### src/rtl/instr_fetch_unit.sv
// instr_fetch_unit: fetches 16-bit instructions into a small FIFO for a multicycle core.
// Ports:
//   clk, reset (async, active-low)
//   imem_req/imem_addr -> instruction memory request (registered, held until ack)
//   imem_ack/imem_rdata <- memory accept + returned word
//   instr_valid/instr/instr_pc -> buffer head; instr_ready <- core consumes head
//   redirect/redirect_pc <- core redirects fetch (flushes buffer)
module instr_fetch_unit #(
  parameter logic [15:0] RESET_PC = 16'h0000,
  parameter int DEPTH = 2
) (
  input  logic        clk,
  input  logic        reset,
  output logic        imem_req,
  output logic [15:0] imem_addr,
  input  logic        imem_ack,
  input  logic [15:0] imem_rdata,
  output logic        instr_valid,
  input  logic        instr_ready,
  output logic [15:0] instr,
  output logic [15:0] instr_pc,
  input  logic        redirect,
  input  logic [15:0] redirect_pc
);
  localparam int AW = $clog2(DEPTH);
  localparam int CW = AW + 1;
  localparam logic [CW-1:0] FULL = CW'(DEPTH);
  typedef enum logic [1:0] {IDLE, BUSY, DRAIN} state_t;
  state_t state_q, state_d;
  logic [15:0] fetch_pc_q, fetch_pc_d, addr_q, addr_d;
  logic [CW-1:0] count_q, count_d;
  logic [AW-1:0] head_q, tail_q;
  logic [15:0] instr_mem_q [DEPTH];
  logic [15:0] pc_mem_q [DEPTH];
  logic ack, push, pop, room;
  logic [15:0] redir_pc, pc_inc;
  // An ack only means something while a request is outstanding.
  assign ack = imem_ack && state_q != IDLE;
  // A redirect flushes the buffer, so neither the returned word nor a pop is credited.
  assign push = ack && state_q == BUSY && !redirect;
  assign pop = instr_valid && instr_ready && !redirect;
  assign count_d = redirect ? '0 : count_q + CW'(push) - CW'(pop);
  assign room = count_d != FULL;
  assign redir_pc = redirect_pc & 16'hFFFE;
  assign pc_inc = fetch_pc_q + 16'd2;
  assign imem_req = state_q != IDLE;
  assign imem_addr = addr_q;
  assign instr_valid = count_q != '0;
  assign instr = instr_valid ? instr_mem_q[head_q] : '0;
  assign instr_pc = instr_valid ? pc_mem_q[head_q] : '0;
  // fetch_pc always names the next word wanted; in BUSY it equals imem_addr.
  always_comb begin
    state_d = state_q;
    fetch_pc_d = redirect ? redir_pc : fetch_pc_q;
    addr_d = addr_q;
    unique case (state_q)
      IDLE: if (!redirect && room) begin
        state_d = BUSY;
        addr_d = fetch_pc_q;
      end
      BUSY: if (ack) begin
        addr_d = redirect ? redir_pc : pc_inc;
        fetch_pc_d = redirect ? redir_pc : pc_inc;
        state_d = (redirect || room) ? BUSY : IDLE;
      end else if (redirect) begin
        // Request in flight must complete at its old address; its data is dropped.
        state_d = DRAIN;
      end
      DRAIN: if (ack) begin
        state_d = BUSY;
        addr_d = fetch_pc_d;
      end
      default: state_d = IDLE;
    endcase
  end
  always_ff @(posedge clk or negedge reset) begin
    if (!reset) begin
      state_q <= IDLE;
      fetch_pc_q <= RESET_PC;
      addr_q <= RESET_PC;
      count_q <= '0;
      head_q <= '0;
      tail_q <= '0;
      for (int i = 0; i < DEPTH; i++) begin
        instr_mem_q[i] <= '0;
        pc_mem_q[i] <= '0;
      end
    end else begin
      state_q <= state_d;
      fetch_pc_q <= fetch_pc_d;
      addr_q <= addr_d;
      count_q <= count_d;
      if (redirect) begin
        head_q <= '0;
        tail_q <= '0;
      end else begin
        if (push) begin
          instr_mem_q[tail_q] <= imem_rdata;
          pc_mem_q[tail_q] <= addr_q;
          tail_q <= tail_q + AW'(1);
        end
        if (pop) head_q <= head_q + AW'(1);
      end
    end
  end
endmodule

### config.mk
export PLATFORM = asap7
export DESIGN_NAME = instr_fetch_unit
export DESIGN_NICKNAME = d
export VERILOG_FILES = /design/src/rtl/instr_fetch_unit.sv
export SDC_FILE = /design/constraint.sdc
export NUM_CORES = 1
export LEC_CHECK = 0
export CAP_MARGIN = 20
export CELL_PAD_IN_SITES_DETAIL_PLACEMENT = 0
export CELL_PAD_IN_SITES_GLOBAL_PLACEMENT = 1
export CORE_ASPECT_RATIO = 0.5
export CORE_MARGIN = 1
export CORE_UTILIZATION = 42
export CORNER = TC
export CTS_CLUSTER_SIZE = 24
export DETAILED_ROUTE_END_ITERATION = 8
export DONT_BUFFER_PORTS = 1
export PLACE_DENSITY_LB_ADDON = 0.1
export SKIP_CTS_REPAIR_TIMING = 1
export SLEW_MARGIN = 20
export SYNTH_ARGS = -nofsm -noshare
export SYNTH_HDL_FRONTEND = slang
export SYNTH_SLANG_ARGS = --single-unit
### constraint.sdc
# times in ps, capacitances in fF
create_clock -name clk -period 920 [get_ports clk]
set_clock_uncertainty 10 [all_clocks]
set_input_delay 46 -clock clk [delete_from_list [all_inputs] [get_ports clk]]
set_output_delay 46 -clock clk [all_outputs]
set_load 1 [all_outputs]
---- Word level (Yosys, flattened, before mapping) ----
Cells that the tools add are included.
operators by class
  add/subtract/negate cells ............... 5
  multipliers ............................. 0
  divide/modulo/power cells ............... 0
  magnitude comparators ................... 3
  eq/ne operators ......................... 7
  shift-type cells ........................ 0
  mux-type cells .......................... 31
  bitwise logic cells ..................... 3
  reduce and logical (&&, ||, !) cells .... 18
operators by type and width
  cell                   number
  $mux 16                16
  $bwmux 32              2
  $pmux 16 s3            1
  $add 16x2->16 const B  1
  $demux 16 s1           1
  $mux 2                 5
  $ne 2x2->1 const B     4
  $reduce_bool 2->1      4
  $logic_and 1x1->1      7
  $pmux 2 s3             1
  $mux 1                 5
  $ge 2x2->1 const B     2
  $not 1->2              2
  $reduce_and 4->1       1
  $ne 3x3->1 const B     1
  $reduce_and 3->1       1
  $reduce_bool 3->1      1
  $add 1x1->1 const B    2
  $add 2x1->2            1
  $eq 2x1->1 const B     1
  $eq 2x2->1 const B     1
  $logic_not 2->1        1
  $lt 2x1->1 const B     1
  $reduce_and 2->1       1
  other kinds (4)        4
storage, ports and cells
  register bits ........................... 102
  latch bits .............................. 0
  RAM bits ................................ 0
  memory bits (read-only) ................. 0
  input port bits ......................... 37
  output and inout port bits .............. 50
  logic and storage cells ................. 77
  memories ................................ 0

---- Depth between registers and ports, before layout ----
Gate-level depths: netlist (run 1).
  word-level depth ........................ 12
  gate-level depth with buffers ........... 8
  gate-level depth less buffers ........... 5

---- Worst setup path after synthesis (run 1) ----
OpenSTA, ideal clock, no wires.
  path type ............................... reg2reg
  start ................................... register fetch_pc_q[2]
  end ..................................... register addr_q[12] (netlist: imem_addr[12])
  setup time .............................. 26.4 ps
  arrival time ............................ 280.7 ps
  setup slack ............................. 602.8 ps
  cell stages (with the launch flop) ...... 8
  clock period less this slack ............ 317.2 ps
  cell sequence ........................... DFFASRHQNx1 > OR5x1 > BUFx3 > OR3x1 > BUFx6f > OA21x2 > OR4x1 > OAI21x1
between the ends
  cells in the longest elaborated chain, start to end .. 4
RTL lines
  item                    RTL line  text
  start, declared         30        logic [15:0] fetch_pc_q, fetch_pc_d, addr_q, addr_d;
  start signal, assigned  90        fetch_pc_q <= fetch_pc_d;
  $add 16x2->16           45        assign pc_inc = fetch_pc_q + 16'd2;
  $mux 16                 62        addr_d = redirect ? redir_pc : pc_inc;
  $mux 16                 61        BUSY: if (ack) begin
  $pmux 16 s3             56        unique case (state_q)
  end signal, assigned    91        addr_q <= addr_d;
  end, declared           30
No other way between the ends. The select of a mux whose other input is x is not followed.
A chain may end at the register's enable or synchronous reset.

---- Worst setup path in the final report (run 1) ----
  start ................................... register state_q[1]
  end ..................................... register pc_mem_q[25] (netlist bit)
between the ends
  cells in the longest elaborated chain, start to end .. 5
  elaborated cells between the ends (all ways) .. 6
RTL lines
  item                                RTL line  text
  start, declared                     29        state_t state_q, state_d;
  start signal, assigned              89        state_q <= state_d;
  $reduce_bool 2->1                   38        assign ack = imem_ack && state_q != IDLE;
  $logic_and 1x1->1                   38
  $logic_and 1x1->1 (*) (2 in a row)  40        assign push = ack && state_q == BUSY && !redirect;
  $reduce_and 2->1 (no line) (*)      --
  end signal, assigned by index       99        pc_mem_q[tail_q] <= addr_q;
  end, declared                       34        logic [15:0] pc_mem_q [DEPTH];
Mark *: on every way between the ends. The rest lies on a longest branch, timed or not.

==> results of run 1 <==
[Yosys cell counts, types with 3 or more instances]
cell type and number:
NOR2x1 33, OA21x2 45, INVx1 72, OR5x1 3
AO222x2 3, OA211x2 40, XNOR2x2 8, BUFx3 5
BUFx2 44, OR4x1 6, OAI21x1 17, OAI22x1 3
AND5x1 3, XNOR2x1 4, AO32x1 4, AOI21x1 3
AND3x1 15, OR3x1 30, AO22x1 5, AO221x1 8
OR2x2 5, AO21x1 65, NAND2x1 72, AND2x2 40
DFFASRHQNx1 102
[cell type report]
class | instances | area, sq um | area share (%)
inverter | 73 | 3.222 | 3.208
clock buffer | 10 | 1.123 | 1.118
multi-input combinational | 424 | 42.73 | 42.55
tie | 102 | 4.461 | 4.443
sequential | 102 | 38.67 | 38.50
timing repair buffer | 100 | 7.480 | 7.448
tap | 74 | 2.158 | 2.149
clock inverter | 4 | 0.5832 | 0.5807
[cells by family after synthesis]
logic type             Yosys count  share of synthesized area, %
buffers and inverters          124                         8.080
XOR/XNOR                        13                         2.419
flip-flops                     102                         43.64
AO/OA/AOI/OAI                  201                         24.60
other                            1                       0.04937
AND/OR/NAND/NOR                210                         21.21
[sequential cells by signal (all words and copies together) (netlist names)]
register / count
count_q: 2
fetch_pc_q: 16
head_q: 1
imem_addr: 16
instr_mem_q: 32
pc_mem_q: 32
state_q: 2
tail_q: 1
[worst max path at each step]
stage | start | to | slack, ps
2_1_floorplan | fetch_pc_q[2] | imem_addr[12] | 603
3_3_place_gp | state_q[1] | pc_mem_q[16] | 408
3_5_place_dp | state_q[1] | pc_mem_q[19] | 407
4_1_cts | state_q[1] | pc_mem_q[19] | 401
5_1_grt | state_q[1] | pc_mem_q[25] | 374
6_report | state_q[1] | pc_mem_q[25] | 393
[worst reg2reg max path: cells and delay by family (launching register included)]
family	cells	stage delay [ps]
buffers and inverters	2	144
AO/OA/AOI/OAI	1	25
flip-flops	1	145
AND/OR/NAND/NOR	3	188
[metal layers]
metal	wire [microns]	global-route usage [%]	up-vias
M6	0	0	0
M3	917	15.33	311
M5	58	1.923	0
M4	160	3.518	62
M1	-	-	2416
M2	865	21.10	3744
M7	0	0	-
[power groups by stage]
stage | logic [mW] | registers [mW] | clock network [mW]
2_1_floorplan | 0.234 | 0.241 | 0
3_3_place_gp | 0.244 | 0.252 | 0
3_5_place_dp | 0.245 | 0.252 | 0
4_1_cts | 0.247 | 0.247 | 0.0727
5_1_grt | 0.283 | 0.251 | 0.0760
6_report | 0.268 | 0.247 | 0.0708
[stage by stage]
stage	cell area (sq um)	utilization [%]	std cells	hold WS, ps	setup WS (ps)
global route	100.4	49.12	889	0.1670	374.4
CTS	93.47	45.72	795	-64.21	401.2
detailed placement	91.77	44.88	781	16.47	406.6
global placement	91.77	44.88	781	18.00	408.2
floorplan	93.02	-	752	14.84	602.8
finish	100.4	49.12	889	3.379	393.2
==> flow_summary.yaml, run 1 <==
setup_path:
  ff2ff_path_depth: 6
  cpMaxStageDelayCell: "DFFASRHQNx1"
  critPathMaxStageDelay_ps: 145
  crit-reg2reg-launch: "state_q[1]"
  worst_ep_required_time_ps: 961
  end_kind: "register"
  worstPathArrival_ps: 568
  r2r-end: "pc_mem_q[25]"
  critPathTopFamily: "simple AND/OR/NAND/NOR gates"
  cp_cell_sequence: "INVx1 -> OR3x1 -> OR3x1 -> BUFx3 -> NAND2x1 -> OA21x2"
  worst-path-buf-inv: 2
  r2r_setup_slack_ps: 393
  startpoint_type: "register"
  worst-path-stages: 6
  path_class: "register to register"
  crit_top_cell: "OR3x1"
  critPathMaxFanout: 32
cells_and_area:
  diodes: 0
  final_cell_mix: "DFFASRHQNx1 (102), TIEHIx1 (102), BUFx2 (93)"
  drive_above_1_share_pct: 32.27
  areaGrowthSynthToFinish_pct: 13.34
  fillers: 1140
  nNetsFinal: 849
floorplanning:
  fp-row-count: 37
  die_h_microns: 12.27
  dieArea_sq_um: 276.6
  core_area_sq_um: 204.5
  io_pins: 87
  initial_core_util_pct: 43.34
  die_w_microns: 22.54
cts:
  cts_buffers: 9
  clk_pin_slew_worst_paths_ps: 30
  cts_tree: "built"
  cts.sinks: 102
  clockBufferDepth: 2
  cts_root_buf: "BUFx4"
  insertion_delay_ps: 68
  cts-htree-levels: 3
global_route:
  grt-ovfl-total: 0
  grt_pass1_wl_microns: 2941
  grt_pass1_vias: 5260
  grt_usage_pct: 8.491
  grt_max_degree: 103
status:
  status: "finished clean"
power_and_ir_drop:
  clkPwrFrac_pct: 12.1
  p_switching_uw: 221.3
  p_seq_share_pct: 42.2
  combPwrFrac_pct: 45.7
  leakage_nw: 65.92
  switching_share_pct: 37.78
  ir_drop_v: 0.001579
  internal_power_uw: 364.4
  p_total_uw: 585.8
  pwr_density_cell_nw_per_um2: 5833
placed_design:
  numPortBuffers: 0
  routabilityCongestion: 0.5217
  dp_hpwl_microns: 1235
job:
  cap_violations: 0
logic_synthesis:
  synth_flop_cell: "DFFASRHQNx1"
  synth_top_cell_by_area: "DFFASRHQNx1"
  synth_top_area_share_pct: 43.64
  synthTopCellsByArea: "DFFASRHQNx1 (44%), NAND2x1 (7.1%), AO21x1 (6.4%), OA211x2 (5.3%), OA21x2 (5.2%)"
  yosys_warnings: 1
  netlist_area_sq_um: 88.60
  syn_area_per_cell_sq_um: 0.1361
  async_reset_ff_share_pct: 100.0
  synthCells: 651
  synth_seq_cells: 102
  yosysSeqAreaShare_pct: 43.64
  synthDistinctLibCells: 37
sta:
  timing.fmax_mhz: 1898
  hold_viol_final: 0
  fin_setup_tns_ps: 0
  slew_viol_final: 0
  relSlewSlack_pct: 27.77
  rsz0062_at_grt: "no"
  fin_crit_ps: 526.8
  fin_crit_sh_pct: 57.26
  worst_pin_slew_ps: 231.1
  setup_viol: 0
drt:
  drc: 0
  drt-total-wl_microns: 2002
  drt_iter0_drc: 95
  drt_pass1_iterations: 4
  via_count: 6533
  postRouteAntennaNets: 0
  wl_per_cell_microns: 2.252
  vias_per_cell: 7.349
min_path:
  hp-class: "primary input to async pin"
Power figures use the tool's default switching activity.
==> inputs of run 2 (changes only) <==
clock period = 510 ps   (was 920 ps; I/O delays follow)
==> run 2 against run 1 <==
Effect of this change:
- setup slack got worse by 290 ps
- via count rose by 3.1%
- worst hold slack improved by 1.7 ps
- flip-flop and latch count did not move
- global-route usage fell by 0.066 points
- clock-buffer cell count rose by 2
- routed wire length rose by 2.6%
- die area did not move
- fmax rose by 31%
- cell count rose by 5.4%
- non-clock buffer count rose by 46
- sequential share of layout area fell by 1.3 points
- largest power group unchanged
- highest routed layer unchanged
==> flow_summary.yaml, run 2 (same netlist as run 1, synthesis figures left out) <==
global_route:
  grt_pass1_vias: 5164
  grt_usage_pct: 8.425
  grt_max_degree: 103
  grt_pass1_wl_microns: 2923
  grt-ovfl-total: 0
setup_path:
  worstPathArrival_ps: 444
  ff2ff_path_depth: 5
  path_class: "register to register"
  r2r_setup_slack_ps: 106
  crit-reg2reg-launch: "state_q[0]"
  worst_ep_required_time_ps: 551
  end_kind: "register"
  r2r-end: "imem_addr[13]"
  startpoint_type: "register"
  critPathMaxFanout: 17
cts:
  cts.sinks: 102
  clk_pin_slew_worst_paths_ps: 29
  cts_root_buf: "BUFx4"
  clockBufferDepth: 2
  cts_tree: "built"
  cts-htree-levels: 3
  cts_buffers: 9
  insertion_delay_ps: 68
power_and_ir_drop:
  pwr_density_cell_nw_per_um2: 10280
  p_total_mw: 1.069
  leakage_nw: 69.95
  ir_drop_v: 0.002890
sta:
  worst_pin_slew_ps: 202.0
  fin_setup_tns_ps: 0
  timing.fmax_mhz: 2478
  rsz0062_at_grt: "no"
  worst_slack_ps: 106.4
  relSlewSlack_pct: 36.88
  fin_crit_ps: 403.6
  fin_crit_sh_pct: 79.14
  hold_ws_ps: 5.111
  slew_viol_final: 0
  hold_viol_final: 0
  setup_viol: 0
floorplanning:
  die_w_microns: 22.54
  initial_core_util_pct: 43.34
  die_h_microns: 12.27
  io_pins: 87
  fp-row-count: 37
  dieArea_sq_um: 276.6
  core_area_sq_um: 204.5
placed_design:
  numPortBuffers: 0
  dp_hpwl_microns: 1257
  routabilityCongestion: 0.5229
  pre_cts_ws_ps: 111.1
  dp.cells: 786
  dpl_cell_area_sq_um: 92.26
drt:
  postRouteAntennaNets: 0
  drc: 0
  wl_m4_microns: 165
  wl_per_cell_microns: 2.192
  wl_m2_microns: 892
  vias_per_cell: 7.191
  via_count: 6738
  drt_pass1_iterations: 3
  top_layer_used: "M5"
  wl_m3_microns: 944
  drt_iter0_drc: 193
  drt-total-wl_microns: 2054
min_path:
  hp-start: "redirect"
  min_to: "imem_addr[8]"
  hp-class: "primary input to register"
  worstHoldPathCells: 4
cells_and_area:
  drive_above_1_share_pct: 36.04
  final_cell_mix: "BUFx2 (136), DFFASRHQNx1 (102), TIEHIx1 (102)"
  final_common_cell: "BUFx2"
  fin_cells: 937
  areaGrowthSynthToFinish_pct: 17.41
  diodes: 0
  nNetsFinal: 895
  top_regs: "instr_mem_q (32), pc_mem_q (32)"
  fin_util_pct: 50.88
  fin_area_sq_um: 104.0
job:
  cap_violations: 0
status:
  status: "finished clean"
-- run 2: worst max-delay path by stage --
stage               endpoint           from  cells past startpoint  slack [ps]
6_report       imem_addr[13]     state_q[0]                      5         106
5_1_grt        imem_addr[13]     state_q[0]                      5          97
4_1_cts        imem_addr[13]     state_q[0]                      5         106
3_5_place_dp   imem_addr[13]     state_q[0]                      5         111
3_3_place_gp   imem_addr[13]     state_q[0]                      5         112
2_1_floorplan  imem_addr[12]  fetch_pc_q[2]                      7         193
-- run 2: metal layers --
metal | vias up | global-route usage, %
M2 | 3849 | 21.20
M3 | 318 | 15.03
M1 | 2509 | -
M4 | 62 | 3.462
M7 | - | 0
M5 | 0 | 1.848
M6 | 0 | 0
-- run 2: critical path: stages (launching register included) --
cell and delay, ps:
DFFASRHQNx1 116, INVx3 37, AND2x2 30, OA21x2 43, NOR2x1 82, OA31x2 60
-- run 2: cell type report --
| class | instances | area [sq um] |
|---|---|---|
| clock buffer | 12 | 1.137 |
| inverter | 73 | 3.222 |
| tap | 74 | 2.158 |
| multi-input combinational | 424 | 42.73 |
| fill | 1134 | 100.4 |
| tie | 102 | 4.461 |
| sequential | 102 | 38.67 |
| clock inverter | 4 | 0.5832 |
| timing repair buffer | 146 | 11.07 |
-- run 2: report_power, final --
group,internal [mW],switching (mW),total (mW)
Sequential,0.368,0.0803,0.448
Combinational,0.254,0.242,0.496
Clock,0.0423,0.0826,0.125
==> inputs of run 3 (changes only) <==
clock period = 390 ps   (was 510 ps; I/O delays follow)
==> run 3 against run 2 <==
Effect of this change:
- the run now ends with max-slew violations unresolved
- sequential share of layout area fell by 0.54 points
- global-route usage increased by 0.10 points
- routed wire length is 0.34% lower
==> flow_summary.yaml, run 3 (same netlist as run 1, synthesis figures left out) <==
cells_and_area:
  nNetsFinal: 912
  areaGrowthSynthToFinish_pct: 19.14
  drive_above_1_share_pct: 37.27
  fillers: 1143
  final_common_cell: "BUFx2"
  final_cell_mix: "BUFx2 (143), DFFASRHQNx1 (102), TIEHIx1 (102)"
  fin_area_sq_um: 105.6
  fin_cells: 954
  diodes: 0
  top_regs: "instr_mem_q (32), pc_mem_q (32)"
floorplanning:
  dieArea_sq_um: 276.6
  fp-row-count: 37
  io_pins: 87
  die_w_microns: 22.54
  initial_core_util_pct: 43.34
  die_h_microns: 12.27
  core_area_sq_um: 204.5
global_route:
  grt-ovfl-total: 0
  grt_pass1_wl_microns: 2965
  grt_max_degree: 103
  grt_pass1_vias: 5300
  grt_usage_pct: 8.529
power_and_ir_drop:
  leakage_nw: 71.85
  internal_power_uw: 891.0
  switching_share_pct: 37.42
  clkPwrFrac_pct: 12.2
  combPwrFrac_pct: 47.4
  ir_drop_v: 0.003703
  p_switching_uw: 532.7
  pwr_density_cell_nw_per_um2: 13490
  p_seq_share_pct: 40.4
drt:
  wl_m4_microns: 159
  via_count: 6699
  vias_per_cell: 7.022
  wl_per_cell_microns: 2.146
  wl_m3_microns: 963
  top_layer_used: "M5"
  postRouteAntennaNets: 0
  drc: 0
  drt_iter0_drc: 151
  wl_m2_microns: 864
  drt_pass1_iterations: 4
  drt-total-wl_microns: 2047
setup_path:
  startpoint_type: "register"
  worst_ep_required_time_ps: 432
  end_kind: "register"
  path_class: "register to register"
  worstPathArrival_ps: 409
  critPathMaxFanout: 11
placed_design:
  dpl_cell_area_sq_um: 93.14
  dp_hpwl_microns: 1282
  dp.cells: 796
  routabilityCongestion: 0.5237
  numPortBuffers: 0
cts:
  cts.sinks: 102
  cts_tree: "built"
  cts-htree-levels: 3
  cts_buffers: 9
  clockBufferDepth: 2
  cts_root_buf: "BUFx4"
  clk_pin_slew_worst_paths_ps: 30
  insertion_delay_ps: 69
sta:
  timing.fmax_mhz: 2722
  fin_crit_sh_pct: 94.19
  fin_setup_tns_ps: 0
  worst_pin_slew_ps: 322.8
  setup_viol: 0
  relSlewSlack_pct: -0.8759
  slew_viol_final: 10
  fin_crit_ps: 367.4
  hold_viol_final: 0
  rsz0062_at_grt: "no"
min_path:
  hp-class: "primary input to async pin"
status:
  violations: "max-slew violations"
  status: "finished, violations left"
job:
  cap_violations: 0
## run 3: cell types whose count changed in the layout (fill, tap and decap cells not counted), sizes merged
cell / delta
INV: -1
BUF: +18
## run 3: final timing paths
| check | start | end | slack (ps) | cells past startpoint |
|---|---|---|---|---|
| max in group asynchronous | reset | instr_mem_q[23] | 258 | 5 |
| max reg2reg | fetch_pc_q[3] | fetch_pc_q[14] | 23 | 6 |
| max | fetch_pc_q[3] | fetch_pc_q[14] | 23 | 6 |
| min in group clk | redirect_pc[1] | imem_addr[1] | 3 | 4 |
| min reg2reg | imem_addr[10] | pc_mem_q[10] | 53 | 2 |
| min | reset | fetch_pc_q[4] | 0.4 | 5 |
## run 3: worst max-delay path: stages (launching register included)
cell and delay [ps]:
DFFASRHQNx1 84, OR5x1 79, OR3x1 71, OR4x1 52, XNOR2x1 14, AO21x1 20
BUFx2 18
## run 3: layer usage
layer,vias to the layer above,GRT usage (%)
M1,2541,-
M2,3751,21.14
M3,331,15.44
M4,76,3.448
M5,0,2.043
M6,0,0
M7,-,0
## run 3: power groups by stage
stage	sequential, mW	clock, mW	combinational (mW)
after floorplan	0.569	0	0.551
after global placement	0.584	0	0.600
after detailed placement	0.586	0	0.602
after CTS	0.576	0.179	0.606
after global routing	0.584	0.187	0.712
final	0.576	0.174	0.675
## run 3: cell type report
cell class | count | area (sq um) | share of cell area [%]
clock buffer | 13 | 1.341 | 1.271
sequential | 102 | 38.67 | 36.63
multi-input combinational | 424 | 42.73 | 40.48
tap | 74 | 2.158 | 2.044
tie | 102 | 4.461 | 4.227
timing repair buffer | 163 | 12.45 | 11.80
clock inverter | 3 | 0.5249 | 0.4972
inverter | 73 | 3.222 | 3.052
## run 3: metrics by stage
stage / setup slack [ps] / power (mW) / hold slack [ps] / util [%]
2_1_floorplan: 72.84 / 1.120 / -11.66 / -
5_1_grt: 16.22 / 1.484 / -0.1651 / 51.63
4_1_cts: 39.94 / 1.361 / -90.36 / 46.47
6_report: 22.64 / 1.424 / 0.4190 / 51.63
3_3_place_gp: 47.04 / 1.184 / -8.361 / 45.55
3_5_place_dp: 46.33 / 1.189 / -8.378 / 45.55
